===== config.mk =====
export PLATFORM = ihp-sg13g2
export DESIGN_NAME = concat_pair_aligner
export DESIGN_NICKNAME = d
export VERILOG_FILES = /design/src/rtl/concat_pair_aligner.sv
export SDC_FILE = /design/constraint.sdc
export NUM_CORES = 1
export LEC_CHECK = 0
export BUFFER_PORTS_ARGS = -buffer_cell sg13g2_buf_2
export CAP_MARGIN = 10
export CORE_MARGIN = 17
export CORE_UTILIZATION = 27
export CTS_BUF_LIST = sg13g2_buf_8
export DETAILED_ROUTE_END_ITERATION = 7
export PLACE_DENSITY = 0.48
export SETUP_SLACK_MARGIN = 0.05
export SLEW_MARGIN = 0
export SYNTH_ARGS = -nofsm -noshare
export SYNTH_HDL_FRONTEND = slang
export SYNTH_SLANG_ARGS = --single-unit

===== constraint.sdc =====
create_clock -name clk -period 1.6 [get_ports clk]
set_clock_uncertainty 0.2 [all_clocks]
set_input_delay 0 -clock clk [delete_from_list [all_inputs] [get_ports clk]]
set_output_delay 0 -clock clk [all_outputs]
set_load 0.1 [all_outputs]

===== src/rtl/concat_pair_aligner.sv =====
// concat_pair_aligner: pairs two buffered operand streams into aligned (a, b) words with a post-transfer hold
module concat_pair_aligner #(
  parameter int DATA_WIDTH = 32,
  parameter int FIFO_DEPTH = 4,
  localparam int LVL_W = $clog2(FIFO_DEPTH) + 1,
  localparam int PTR_W = $clog2(FIFO_DEPTH)
) (
  input  logic                  clk,
  input  logic                  rst,
  input  logic                  flush,
  input  logic [DATA_WIDTH-1:0] a_data,
  input  logic                  a_valid,
  output logic                  a_ready,
  input  logic [DATA_WIDTH-1:0] b_data,
  input  logic                  b_valid,
  output logic                  b_ready,
  output logic [DATA_WIDTH-1:0] data_out_a,
  output logic [DATA_WIDTH-1:0] data_out_b,
  output logic                  valid_out,
  input  logic                  ready_out,
  output logic [LVL_W-1:0]      a_level,
  output logic [LVL_W-1:0]      b_level
);
  logic [DATA_WIDTH-1:0] a_mem_q [FIFO_DEPTH];
  logic [DATA_WIDTH-1:0] b_mem_q [FIFO_DEPTH];
  logic [PTR_W-1:0] a_rd_q, a_rd_d, a_wr_q, a_wr_d, b_rd_q, b_rd_d, b_wr_q, b_wr_d;
  logic [LVL_W-1:0] a_lvl_q, a_lvl_d, b_lvl_q, b_lvl_d;
  logic [DATA_WIDTH-1:0] out_a_q, out_a_d, out_b_q, out_b_d;
  logic valid_q, valid_d, xfer_prev_q, xfer_prev_d;
  logic push_a, push_b, load, xfer;
  // Readies come from occupancy only; a load pops both heads and is held off for one cycle after a transfer
  always_comb begin
    a_ready = a_lvl_q != LVL_W'(FIFO_DEPTH);
    b_ready = b_lvl_q != LVL_W'(FIFO_DEPTH);
    push_a = a_valid && a_ready && !flush;
    push_b = b_valid && b_ready && !flush;
    xfer = valid_q && ready_out;
    load = (a_lvl_q != '0) && (b_lvl_q != '0) && !valid_q && !xfer_prev_q;
    a_wr_d = flush ? '0 : push_a ? a_wr_q + PTR_W'(1) : a_wr_q;
    b_wr_d = flush ? '0 : push_b ? b_wr_q + PTR_W'(1) : b_wr_q;
    a_rd_d = flush ? '0 : load ? a_rd_q + PTR_W'(1) : a_rd_q;
    b_rd_d = flush ? '0 : load ? b_rd_q + PTR_W'(1) : b_rd_q;
    a_lvl_d = flush ? '0 : a_lvl_q + LVL_W'(push_a) - LVL_W'(load);
    b_lvl_d = flush ? '0 : b_lvl_q + LVL_W'(push_b) - LVL_W'(load);
    out_a_d = (load && !flush) ? a_mem_q[a_rd_q] : out_a_q;
    out_b_d = (load && !flush) ? b_mem_q[b_rd_q] : out_b_q;
    valid_d = flush ? 1'b0 : load ? 1'b1 : xfer ? 1'b0 : valid_q;
    xfer_prev_d = xfer;
  end
  // Pointer, level and output-register state
  always_ff @(posedge clk) begin
    if (rst) begin
      a_rd_q <= '0;
      a_wr_q <= '0;
      b_rd_q <= '0;
      b_wr_q <= '0;
      a_lvl_q <= '0;
      b_lvl_q <= '0;
      out_a_q <= '0;
      out_b_q <= '0;
      valid_q <= 1'b0;
      xfer_prev_q <= 1'b0;
    end else begin
      a_rd_q <= a_rd_d;
      a_wr_q <= a_wr_d;
      b_rd_q <= b_rd_d;
      b_wr_q <= b_wr_d;
      a_lvl_q <= a_lvl_d;
      b_lvl_q <= b_lvl_d;
      out_a_q <= out_a_d;
      out_b_q <= out_b_d;
      valid_q <= valid_d;
      xfer_prev_q <= xfer_prev_d;
    end
  end
  // FIFO storage; contents need no reset since levels gate every read
  always_ff @(posedge clk) begin
    if (push_a && !rst) a_mem_q[a_wr_q] <= a_data;
    if (push_b && !rst) b_mem_q[b_wr_q] <= b_data;
  end
  assign data_out_a = out_a_q;
  assign data_out_b = out_b_q;
  assign valid_out = valid_q;
  assign a_level = a_lvl_q;
  assign b_level = b_lvl_q;
endmodule

===== ihp-sg13g2_excerpts/config.mk =====
# Excerpt of ihp-sg13g2/config.mk
# The design's config.mk overrides what is set with ?=.
export DONT_USE_CELLS += \
sg13g2_lgcp_1 \
sg13g2_sighold \
sg13g2_slgcp_1 \
sg13g2_dfrbp_2
export IO_PLACER_V ?= Metal2
export IO_PLACER_H ?= Metal3
export MIN_ROUTING_LAYER    ?= Metal2
export MAX_ROUTING_LAYER    ?= Metal5

===== ihp-sg13g2_excerpts/tech.lef =====
# Excerpt of ihp-sg13g2/lef/sg13g2_tech.lef
LAYER Metal2
  TYPE ROUTING ;
  DIRECTION VERTICAL ;
  PITCH 0.48 ;
  WIDTH 0.20 ;
END Metal2
LAYER Metal3
  TYPE ROUTING ;
  DIRECTION HORIZONTAL ;
  PITCH 0.42 ;
  WIDTH 0.20 ;
END Metal3
LAYER Metal4
  TYPE ROUTING ;
  DIRECTION VERTICAL ;
  PITCH 0.48 ;
  WIDTH 0.20 ;
END Metal4
LAYER Metal5
  TYPE ROUTING ;
  DIRECTION HORIZONTAL ;
  PITCH 0.42 ;
  WIDTH 0.20 ;
END Metal5
# Excerpt of ihp-sg13g2/lef/sg13g2_stdcell.lef
SITE CoreSite
  CLASS CORE ;
  SIZE 0.48 BY 3.78 ;
END CoreSite

===== ihp-sg13g2_excerpts/setRC.tcl =====
# Excerpt of ihp-sg13g2/setRC.tcl
# Resistance in kohm and capacitance in pF, per um of wire. Final timing uses extracted values instead.
set_layer_rc -layer Metal2 -resistance 2.53519E-03 -capacitance 1.69121E-04
set_layer_rc -layer Metal3 -resistance 1.54329E-03 -capacitance 1.82832E-04
set_layer_rc -layer Metal4 -resistance 6.31424E-04 -capacitance 1.66454E-04
set_layer_rc -layer Metal5 -resistance 6.84051E-04 -capacitance 8.57431E-05
set_wire_rc -signal -resistance 2.07259E-03 -capacitance 1.73072E-04
set_wire_rc -clock -resistance 2.48603E-03 -capacitance 1.44812E-04

===== ihp-sg13g2_excerpts/cells.lib =====
/* Excerpt of the cell library that the flow read, with its values unchanged. Cells: for some kinds
   of gate, the type with the most total area after synthesis (run 1). Some cells of the worst setup
   path after synthesis (run 1) are included. Some of that path's arcs have their delay table, in
   full. Where several tables fit an arc's edges, the slowest sets its delay; tables that set no
   delay on this path are left out. Further tables are examples, with their first few index points
   only. Everything else is left out. */
/* ihp-sg13g2/lib/sg13g2_stdcell_typ_1p20V_25C.lib */
library (sg13g2_stdcell_typ_1p20V_25C) {
  delay_model : table_lookup;
  capacitive_load_unit (1,pf);
  leakage_power_unit : "1pW";
  time_unit : "1ns";
  voltage_unit : "1V";
  nom_temperature : 25;
  nom_voltage : 1.2;
  operating_conditions (sg13g2_stdcell_typ_1p20V_25C) {
    process : 1;
    temperature : 25;
    voltage : 1.2;
  }
  lu_table_template (TIMING_DELAY_7x7ds1) {
    variable_1 : input_net_transition;
    variable_2 : total_output_net_capacitance;
  }
  power_lut_template (passive_POWER_7x1ds1) {
    variable_1 : input_transition_time;
  }
  cell (sg13g2_a21oi_1) {
    area : 9.072;
    cell_leakage_power : 114.477;
    pin (Y) {
      direction : "output";
      function : "!((A1*A2)+B1)";
    }
    pin (A1) {
      direction : "input";
      capacitance : 0.00301392;
    }
    pin (A2) {
      direction : "input";
      capacitance : 0.00304949;
    }
    pin (B1) {
      direction : "input";
      capacitance : 0.00287829;
    }
  }
  cell (sg13g2_buf_1) {
    area : 7.2576;
    pin (X) {
      direction : "output";
      function : "A";
      timing () {
        related_pin : "A";
        timing_sense : positive_unate;
        timing_type : combinational;
        cell_rise (TIMING_DELAY_7x7ds1) {
          index_1 ("0.0186, 0.0966, 0.174, 0.3294, 0.6408, 1.263, 2.5074");
          index_2 ("0.001, 0.0234, 0.039, 0.0648, 0.108, 0.18, 0.3");
          values ( \
            "0.0497009, 0.115315, 0.158891, 0.230819, 0.350969, 0.551218, 0.884669", \
            "0.0829743, 0.149228, 0.192875, 0.26469, 0.385024, 0.585176, 0.91895", \
            "0.103788, 0.170779, 0.214343, 0.286279, 0.406452, 0.606907, 0.940268", \
            "0.132908, 0.202704, 0.246186, 0.317797, 0.437829, 0.63809, 0.971759", \
            "0.172056, 0.249008, 0.292117, 0.363637, 0.483223, 0.683356, 1.01661", \
            "0.224761, 0.315172, 0.358203, 0.429152, 0.5489, 0.747993, 1.08054", \
            "0.295565, 0.406667, 0.45348, 0.525325, 0.64542, 0.845755, 1.1786" \
          );
        }
      }
    }
    pin (A) {
      direction : "input";
      capacitance : 0.00226339;
    }
  }
  cell (sg13g2_dfrbpq_1) {
    area : 48.9888;
    cell_leakage_power : 510.516;
    pin (Q) {
      direction : "output";
      function : "IQ";
      timing () {
        related_pin : "CLK";
        timing_sense : non_unate;
        timing_type : rising_edge;
        cell_rise (TIMING_DELAY_7x7ds1) {
          index_1 ("0.0186, 0.0966, 0.174, 0.3294, 0.6408, 1.263, 2.5074");
          index_2 ("0.001, 0.0234, 0.039, 0.0648, 0.108, 0.18, 0.3");
          values ( \
            "0.156312, 0.221556, 0.264872, 0.336742, 0.456284, 0.655461, 0.98727", \
            "0.193883, 0.259702, 0.303134, 0.374646, 0.494267, 0.693571, 1.02603", \
            "0.219552, 0.28525, 0.328671, 0.400172, 0.519756, 0.718981, 1.05283", \
            "0.258003, 0.323679, 0.367198, 0.438686, 0.558207, 0.75734, 1.0894", \
            "0.313349, 0.378983, 0.422406, 0.494019, 0.613563, 0.812697, 1.14462", \
            "0.389671, 0.455303, 0.498808, 0.570266, 0.689911, 0.889149, 1.22102", \
            "0.492522, 0.55849, 0.601935, 0.673454, 0.793027, 0.992345, 1.32417" \
          );
        }
      }
    }
    pin (CLK) {
      direction : "input";
      capacitance : 0.00276968;
      internal_power () {
        rise_power (passive_POWER_7x1ds1) {
          index_1 ("0.0186, 0.0966");
          values ( \
            "0.0110468, 0.0106605" \
          );
        }
      }
    }
    pin (D) {
      direction : "input";
      capacitance : 0.00141962;
    }
    pin (RESET_B) {
      direction : "input";
      capacitance : 0.00508666;
    }
    ff (IQ,IQN) {
      clear : "RESET_B'";
      clocked_on : "CLK";
      next_state : "D";
    }
  }
  cell (sg13g2_mux2_1) {
    area : 18.144;
    pin (X) {
      direction : "output";
      function : "(!S*A0)+(S*A1)";
      timing () {
        related_pin : "S";
        timing_sense : negative_unate;
        timing_type : combinational;
        when : "(A0 * !A1)";
        cell_fall (TIMING_DELAY_7x7ds1) {
          index_1 ("0.0186, 0.0966, 0.174, 0.3294, 0.6408, 1.263, 2.5074");
          index_2 ("0.001, 0.0234, 0.039, 0.0648, 0.108, 0.18, 0.3");
          values ( \
            "0.138607, 0.204684, 0.240811, 0.299048, 0.395457, 0.555442, 0.821987", \
            "0.171992, 0.237997, 0.274246, 0.332492, 0.428918, 0.58914, 0.855724", \
            "0.193266, 0.259153, 0.295551, 0.353757, 0.450214, 0.610351, 0.876965", \
            "0.223782, 0.289763, 0.326061, 0.384371, 0.480781, 0.640974, 0.90745", \
            "0.268417, 0.334422, 0.370815, 0.429111, 0.525507, 0.685743, 0.952196", \
            "0.330238, 0.396961, 0.433315, 0.491585, 0.588106, 0.748273, 1.01484", \
            "0.412935, 0.481315, 0.517845, 0.576458, 0.672935, 0.833431, 1.0999" \
          );
        }
      }
    }
    pin (A0) {
      direction : "input";
      capacitance : 0.00278055;
    }
    pin (A1) {
      direction : "input";
      capacitance : 0.00288461;
    }
    pin (S) {
      direction : "input";
      capacitance : 0.00505031;
    }
  }
  cell (sg13g2_mux2_2) {
    area : 19.9584;
    cell_leakage_power : 309.292;
    pin (X) {
      direction : "output";
      function : "(!S*A0)+(S*A1)";
    }
    pin (A0) {
      direction : "input";
      capacitance : 0.00277208;
    }
    pin (A1) {
      direction : "input";
      capacitance : 0.00287527;
    }
    pin (S) {
      direction : "input";
      capacitance : 0.00504218;
    }
  }
  cell (sg13g2_nand2_1) {
    area : 7.2576;
    cell_leakage_power : 81.2456;
    pin (Y) {
      direction : "output";
      function : "!(A*B)";
    }
    pin (A) {
      direction : "input";
      capacitance : 0.00288593;
    }
    pin (B) {
      direction : "input";
      capacitance : 0.00297812;
    }
  }
}

* After elaboration in Yosys (flattened, before gate mapping)
Memory sizes are Yosys's and may differ from the RTL's. A register that Yosys moved wholly into a read port is not among the register bits.
Index checks and enable logic that the tools add are counted.
W data, S select, Z words.
** Operators by class
- Reductions and logical operators :: 19
- Equal/unequal tests :: 2
- Multiplexer cells :: 6
- Add/subtract/negate cells :: 8
** Operators with widths (count)
- $logic_and A1 B1 Y1 :: 11
- $add A2 B1 Y2 const B :: 4
- $add A3 B1 Y3 :: 2
- $mux W1 :: 6
- $ne A3 B3 Y1 const B :: 2
- $reduce_bool A3 Y1 :: 2
- $sub A3 B1 Y3 :: 2
- $logic_not A1 Y1 :: 4
- $reduce_bool A2 Y1 :: 1
- $reduce_or A2 Y1 :: 1
** Word-level totals
- Memories kept :: 2
- RAM bits :: 256
- Bits of input ports :: 70
- Output and inout port bits :: 73
- Bits in registers :: 16
** Memory list
- a_mem_q :: words 4, width 32, rd ports 1, clocked after Yosys merged registers in 1, write ports 1, RTL line 24 : logic [DATA_WIDTH-1:0] a_mem_q [FIFO_DEPTH];
- b_mem_q :: words 4, width 32, rd ports 1, clocked after Yosys merged registers in 1, write ports 1, RTL line 25 : logic [DATA_WIDTH-1:0] b_mem_q [FIFO_DEPTH];

* Longest topological paths before layout
Gate-level depths: netlist (run 1).
- Depth in word-level cells :: 6
- Mapped depth :: 10
- Mapped depth without buffers :: 5

* Worst setup path after synthesis (run 1)
OpenSTA, ideal clock, no wires.
- Kind :: register -> register
- Start :: register b_lvl_q[2] (netlist: b_level[2])
- End :: memory b_mem_q[2][10]
- Stages on the path, launching flop included :: 6
- Data required time :: 1.278 ns
- Setup time :: 0.122 ns
- Setup slack :: -0.538 ns
- Data arrival time :: 1.817 ns
- Path buffers :: 2
- Cell sequence :: dfrbpq_1 -> nand2_1 -> nand4_1 -> buf_1 -> buf_2 -> mux2_1
** Between the ends
- Cells in the longest elaborated chain, start to end :: 6
** RTL lines
- from (decl) :: RTL line 27 : logic [LVL_W-1:0] a_lvl_q, a_lvl_d, b_lvl_q, b_lvl_d;
- from (signal assigned) :: RTL line 69 : b_lvl_q <= b_lvl_d;
- $ne A3 B3 Y1 :: RTL line 34 : b_ready = b_lvl_q != LVL_W'(FIFO_DEPTH);
- via b_ready :: RTL line 16 : output logic b_ready,
- $logic_and A1 B1 Y1 (2 in a row) :: RTL line 36 : push_b = b_valid && b_ready && !flush;
- $logic_and A1 B1 Y1 :: RTL line 79 : if (push_b && !rst) b_mem_q[b_wr_q] <= b_data;
- $mux W1 :: RTL line 79
- $mux W1 (not written as such) :: RTL line 79
- to (decl) :: RTL line 25
The timed path passes the listed nets, and every way through them passes these cells.

* Worst setup path after layout (run 1)
- Start :: input port flush
- End :: memory a_mem_q[0][4]
** Between the ends
- Cells in the longest elaborated chain, start to end :: 5
** RTL lines
- from (decl) :: RTL line 10 : input logic flush,
- $logic_not A1 Y1 :: RTL line 35 : push_a = a_valid && a_ready && !flush;
- $logic_and A1 B1 Y1 :: RTL line 35
- $logic_and A1 B1 Y1 :: RTL line 78 : if (push_a && !rst) a_mem_q[a_wr_q] <= a_data;
- $mux W1 :: RTL line 78
- $mux W1 (not written as such) :: RTL line 78
- to (decl) :: RTL line 24
Every way passes these cells.

* The excerpt's cells in the synthesized netlist (run 1)
** Cells by type
- dfrbpq_1 :: count 336, total area 16460.2 µm²
- mux2_2 :: count 128, total area 2554.7 µm²
- mux2_1 :: count 129, total area 2340.6 µm²
- nand2_1 :: count 137, total area 994.3 µm²
- a21oi_1 :: count 70, total area 635.0 µm²
- buf_1 :: count 28, total area 203.2 µm²
- types not in the excerpt (26) :: count 186, total area 4044.3 µm²
- all cells :: count 1014, total area 27232.3 µm²

* Slew, load and delay along the worst setup path after synthesis (run 1)
OpenSTA, ideal clock, no wires.
** Start of the path
- Kind :: register -> register
- Clock arrival at the launching flip-flop :: 0.0000 ns
** Arcs
- dfrbpq_1 :: pins CLK to Q, edges rise to rise, input transition 0.0000 ns, load 0.1201 pF, cell delay 0.4808 ns, output arrival 0.4808 ns
- nand2_1 :: pins A to Y, edges rise to fall, input transition 0.4910 ns, load 0.1087 pF, cell delay 0.7185 ns, output arrival 1.1993 ns
- nand4_1 :: pins B to Y, edges fall to rise, input transition 0.6523 ns, load 0.0023 pF, cell delay 0.1330 ns, output arrival 1.3322 ns
- buf_1 :: pins A to X, edges rise to rise, input transition 0.1262 ns, load 0.0182 pF, cell delay 0.1420 ns, output arrival 1.4742 ns
- buf_2 :: pins A to X, edges rise to rise, input transition 0.0845 ns, load 0.0510 pF, cell delay 0.1646 ns, output arrival 1.6388 ns
- mux2_1 :: pins S to X, edges rise to fall, input transition 0.1128 ns, load 0.0014 pF, cell delay 0.1777 ns, output arrival 1.8165 ns
** End of the path
- Data arrival time :: 1.8165 ns
- Data required time :: 1.2783 ns
- Setup slack :: -0.5382 ns

==> flow_summary.toml, run 1 <==
[routing]
drtAntennaViolNets = 0
wl_metal3_um = 27400
highest_layer = "Metal4"
drc = 0
dr.first_iter.drc_count = 266
drt_wl_total_um = 51300
wl_metal4_um = 94
first_pass_iters = 4
via_count = 8950
via_per_inst = 5.39
wl_metal2_um = 23800
routedWlPerCell_um = 30.9

[critical_path]
worstSetupPathType = "input pin to flop"
critPathMaxStageDelay_ns = 0.39
crit_required_ns = 1.60
crit_path_start_kind = "input pin"
crit_fanout = 8
crit_buf_inv = 4
cp_top_family = "buffers and inverters"
cpMaxStageDelayCell = "dlygate4sd3_1"
crit_path_end_kind = "flop"
crit_path_frequent_cell = "buf_2"
cp.arrival_ns = 1.51
crit_chain = "dlygate4sd3_1 -> buf_2 -> nand2b_2 -> a21oi_2 -> nand2_2 -> nor3_2 -> buf_8 -> buf_2 -> mux2_2"

[logic_synthesis]
synth.avg_cell_area_sq_um = 26.9
ys_warn_count = 1
synth_area_leader_cell = "dfrbpq_1"
postSynthCellCount = 1014
ys_ff_latch = 336
ys_types = 32
syn_area_sq_mm = 0.0272
synthTopCellsByArea = "dfrbpq_1 (60%), mux2_2 (9.4%), mux4_1 (9.0%)"
ys_seq_area_share_pct = 60.4
yosys.area.top_type_share_pct = 60.4

[grt]
grt_max_degree = 9
grt.total_usage_pct = 5.47
antenna_found_initial = 0
grt_pass1_wl_um = 77300
grt_overflow = 0
grt_pass1_vias = 10484

[clock_tree]
clk_path_buf_depth = 3
htreeDepth = 3
clk_pin_slew_ns = 0.03
numCtsBuffers = 51
clk_latency_ns = 0.32
cts_root_buf = "buf_8"
tritoncts = "built"
clkSinkCount = 336

[layout]
final_cell_mix = "tiehi (336), dfrbpq_1 (329), buf_2 (177), nand2_1 (135), mux2_1 (129)"
stdcell_area_sq_mm = 0.0336
diodes = 0
nNetsFinal = 1727
drive_above_1_share_pct = 24.8
mostFrequentLayoutCell = "tiehi"
area_delta_synth_final_pct = 23.5
utilization_pct = 33.8

[timing]
setup_viol = 0
fmax_ghz = 0.659
drv_slew = 0
post-route-min-period_ns = 1.52
rsz0062_at_grt = "yes"
drv_fanout = 0
relSlewSlack_pct = 88.4
worst_pin_slew_ns = 0.291
final-hold-violation-count = 0
fin_ws_ns = 0.0832
fin_crit_sh_pct = 94.8

[placed_design]
portBuffers = 142
place_area_sq_mm = 0.0310
place_hpwl_um = 38400
dp_slack_ns = 0.0781
gp_congestion = 0.502

[pwr]
power_density_mw_per_mm2 = 551
leakage_nw = 4320
irDropWorstVdd_mv = 8.95

[die]
initial_core_util_pct = 27.4
die_area_sq_mm = 0.124
die_h_um = 352
fp.dieW_um = 352
core-area_sq_mm = 0.0995
rows = 83
ioPinCount = 143
taps = 0

[status]
outcome = "completed"

[run]
drv_cap = 0

[hold_path]
hold_path_class = "input pin to flop"
metrics by stage:
stage / total power (W) / hold WS, ns / setup TNS, ns / cells
detailed placement: 0.0137 / 0.00855 / 0 / 1526
finish: 0.0185 / 0.0682 / 0 / 1661
global placement: 0.0137 / 0.00907 / 0 / 1526
global route: 0.0191 / 0.0116 / 0 / 1661
floorplan: 0.0134 / -0.101 / -0.566 / 1349
CTS: 0.0187 / 0.0213 / 0 / 1653
sequential cells by signal, indices dropped and copies added, names as in the netlist:
| register | count |
|---|---|
| a_level | 3 |
| a_mem_q | 128 |
| a_rd_q | 2 |
| a_wr_q | 2 |
| b_level | 3 |
| b_mem_q | 128 |
| b_rd_q | 2 |
| b_wr_q | 2 |
| data_out_a | 32 |
| data_out_b | 32 |
| valid_out | 1 |
| xfer_prev_q | 1 |
power breakdown:
part	switching [W]	internal (W)
Combinational	0.000453	0.000824
Sequential	0.000223	0.0122
Clock	0.00218	0.00262
Total	0.00285	0.0157
cell usage after synthesis:
| cell type | n |
|---|---|
| nand2_2 | 1 |
| mux2_1 | 129 |
| a21oi_1 | 70 |
| nand2b_2 | 2 |
| nor2_1 | 15 |
| nand4_1 | 4 |
| xnor2_1 | 7 |
| nand2b_1 | 4 |
| a21oi_2 | 2 |
| mux2_2 | 128 |
| nor2b_1 | 1 |
| or2_2 | 1 |
| buf_2 | 17 |
| nor3_2 | 5 |
| dfrbpq_1 | 336 |
| a221oi_1 | 1 |
| buf_1 | 28 |
| inv_1 | 5 |
| or3_1 | 2 |
| mux4_1 | 64 |
| a21o_1 | 1 |
| buf_4 | 5 |
| nor2_2 | 2 |
| nor3_1 | 1 |
| buf_8 | 25 |
| and2_1 | 1 |
| tiehi | 1 |
| nand2_1 | 137 |
| and3_1 | 2 |
| nand3_1 | 10 |
| xor2_1 | 4 |
| o21ai_1 | 3 |
final cells by class:
cell class / count / area (sq um)
Tie cell: 336 / 2440
Fill cell: 6242 / 65900
Timing Repair Buffer: 330 / 3610
Multi-Input combinational cell: 597 / 9740
Inverter: 5 / 27.2
Clock buffer: 57 / 1340
Sequential cell: 336 / 16500
cells by family (layout without fill, tap and decap cells):
group	after synthesis	count (layout)	synth area share, %
xor gates and xnor gates	11	11	0.586
AOI/OAI and AO/OA	77	77	2.64
buffers and inverters	80	392	3.84
other	1	336	0.0267
muxes	321	321	26.9
DFF	336	336	60.4
and+or+nand+nor	188	188	5.53
layer usage:
metal,GRT usage (%),vias to the layer above
Metal1,-,4924
Metal2,11.1,3994
Metal3,10.7,32
Metal4,0,0
Metal5,0,-
worst register-to-register path, delay by kind of cell (launching register included):
| family | cells | stage delay (ns) |
|---|---|---|
| simple gates | 3 | 0.31 |
| buf+inv | 2 | 0.29 |
| flops | 1 | 0.23 |
| mux | 1 | 0.21 |
| compound gates | 1 | 0.10 |
repair_timing:
item | 4_1_cts | 5_1_grt
hold endpoints to repair | 309 | 0
hold buffers | 70 | 0
pin swaps | 1 | 4
gates resized for setup | 1 | 12
endpoints found under the setup margin | 3 | 143
setup buffers | 0 | 8
worst paths after layout:
path | startpoint | endpoint | slack [ns] | depth (start not counted)
max | flush | a_mem_q[0][4] | 0.08 | 9
min | b_data[7] | b_mem_q[3][7] | 0.07 | 3
min reg2reg | data_out_a[24] | data_out_a[24] | 0.10 | 2
max reg2reg | a_level[1] | a_mem_q[0][4] | 0.14 | 7
No activity file was read; power rests on OpenSTA's default activity.
==> run 2: changes to the inputs <==
==> constraint.sdc (replaced) <==
create_clock -name clk -period 1.82 [get_ports clk]
set_clock_uncertainty 0.2 [all_clocks]
set_input_delay 0 -clock clk [delete_from_list [all_inputs] [get_ports clk]]
set_output_delay 0 -clock clk [all_outputs]
set_load 0.1 [all_outputs]
==> flow_summary.toml, run 2 (synthesis results as in run 1) <==
[critical_path]
cpMaxStageDelayCell = "dlygate4sd3_1"
crit_path_start_kind = "input pin"
critPathMaxStageDelay_ns = 0.46
crit_path_frequent_cell = "dlygate4sd3_1"
regToRegSetupSlack_ns = 0.17
startpoint = "flush"
worstSetupPathType = "input pin to flop"
crit_required_ns = 1.81
cp.arrival_ns = 1.71
cp_top_family = "buffers and inverters"
crit_buf_inv = 3
crit_fanout = 7
crit_path_end_kind = "flop"
crit_chain = "dlygate4sd3_1 -> buf_2 -> nor2_1 -> nand3_1 -> nor2_2 -> dlygate4sd3_1 -> mux2_1"
r2r-start = "a_level[1]"

[grt]
metal2_usage_pct = 11.2
top_usage_layer = "Metal2"
antenna_found_initial = 0
grt.total_usage_pct = 5.48
metal3_usage_pct = 10.7
grt_pass1_vias = 10305
grt_pass1_wl_um = 77500
grt_overflow = 0
grt_max_degree = 9
metal4_usage_pct = 0

[die]
core-area_sq_mm = 0.0995
taps = 0
rows = 83
ioPinCount = 143
fp.dieW_um = 352
die_area_sq_mm = 0.124
die_h_um = 352
initial_core_util_pct = 27.4

[clock_tree]
htreeDepth = 3
tritoncts = "built"
clkSinkCount = 336
numCtsBuffers = 51
clk_path_buf_depth = 3
cts_root_buf = "buf_8"
clk_latency_ns = 0.31
clk_pin_slew_ns = 0.03

[layout]
nNetsFinal = 1715
largestRegisters = "a_mem_q: 128 flops, b_mem_q: 128 flops"
diodes = 0
multi_input_area_sq_mm = 0.00972
drive_above_1_share_pct = 23.1
num-fill-cells = 6225
seq_area_sq_mm = 0.0165
mostFrequentLayoutCell = "tiehi"
area_delta_synth_final_pct = 22.5
utilization_pct = 33.5
final_cell_mix = "tiehi (336), dfrbpq_1 (332), buf_2 (165), nand2_1 (136), mux2_1 (129)"

[timing]
worst_pin_slew_ns = 0.434
final-hold-violation-count = 0
fin_crit_sh_pct = 94.4
setup_viol = 0
finalSetupTns_ns = 0
drv_slew = 0
post-route-min-period_ns = 1.72
drv_fanout = 0
hold_ws_ns = 0.0758
relSlewSlack_pct = 82.7
rsz0062_at_grt = "no"
fmax_ghz = 0.582

[pwr]
total_power_w = 0.0163
p_int_w = 0.0138
swShare_pct = 15.4
power_density_mw_per_mm2 = 488
power_frac_seq_pct = 67.3
leakage_nw = 4340
p_comb_share_pct = 6.8
irDropWorstVdd_mv = 5.63
p_clk_share_pct = 25.9
switching_power_w = 0.00251

[routing]
drtAntennaViolNets = 0
via_count = 8874
drt_wl_total_um = 51300
routedWlPerCell_um = 31.1
wl_metal2_um = 24100
wl_metal4_um = 31
dr.first_iter.drc_count = 230
wl_metal3_um = 27100
first_pass_iters = 4
via_per_inst = 5.38
drc = 0

[placed_design]
portBuffers = 142
place_hpwl_um = 39000
gp_congestion = 0.499

[run]
drv_cap = 0

[hold_path]
hold_path.startpoint = "b_data[28]"
hold_path_class = "input pin to flop"

[status]
outcome = "completed"
-- run 2: changes by cell type in the layout (fill, tap and decap cells not counted) --
cell / change
buf_1: +11
buf_2: -12
buf_4: -6
buf_8: -6
dfrbpq_1: +3
dfrbpq_2: -3
dlygate4sd3_1: +1
nand2_1: +1
nand2_2: -1
nor2_1: +3
nor2_2: -3
-- run 2: stage by stage --
stage | worst slack, ns | cells | instance area [sq um]
detailed placement | 0.0658 | 1518 | 30800
floorplan | 0.0623 | 1349 | 29700
finish | 0.102 | 1649 | 33400
global placement | 0.115 | 1518 | 30800
CTS | 0.0588 | 1646 | 33300
global route | 0.0632 | 1649 | 33400
-- run 2: timing repair --
action                                  in CTS  in global routing
endpoints found under the setup margin       0                 55
setup buffers                                0                  3
hold buffers                                71                  0
resized for setup                            0                  3
hold endpoints to repair                   286                  0
-- run 2: worst min-delay path, cell delays in order --
cell and delay [ns]:
dlygate4sd3_1 0.35, buf_2 0.09, mux2_1 0.09
-- run 2: cell type report --
cell class | instances | share of cell area, %
repair buffers | 318 | 10.1
tie cells | 336 | 7.31
multi-input cells | 597 | 29.1
inverters | 5 | 0.0816
clock buffers | 57 | 4.03
flip-flops and latches | 336 | 49.4
-- run 2: worst paths after layout --
check | end | cells past startpoint
max | b_mem_q[0][31] | 7
min | b_mem_q[1][28] | 3
max reg2reg | a_mem_q[2][29] | 7
min reg2reg | data_out_b[0] | 2
-- run 2: power by group through the flow --
| stage | Combinational [W] | Sequential [W] | Clock (W) |
|---|---|---|---|
| 4_1_cts | 0.00112 | 0.0110 | 0.00431 |
| 6_report | 0.00111 | 0.0110 | 0.00422 |
| 3_5_place_dp | 0.00101 | 0.0111 | 0 |
| 3_3_place_gp | 0.00101 | 0.0111 | 0 |
| 2_1_floorplan | 0.000777 | 0.0110 | 0 |
| 5_1_grt | 0.00122 | 0.0110 | 0.00459 |
-- run 2: layer usage --
| metal | share of wire (%) | vias to the layer above |
|---|---|---|
| Metal4 | 0.060 | 0 |
| Metal1 | - | 4902 |
| Metal5 | 0 | - |
| Metal2 | 47 | 3958 |
| Metal3 | 53 | 14 |
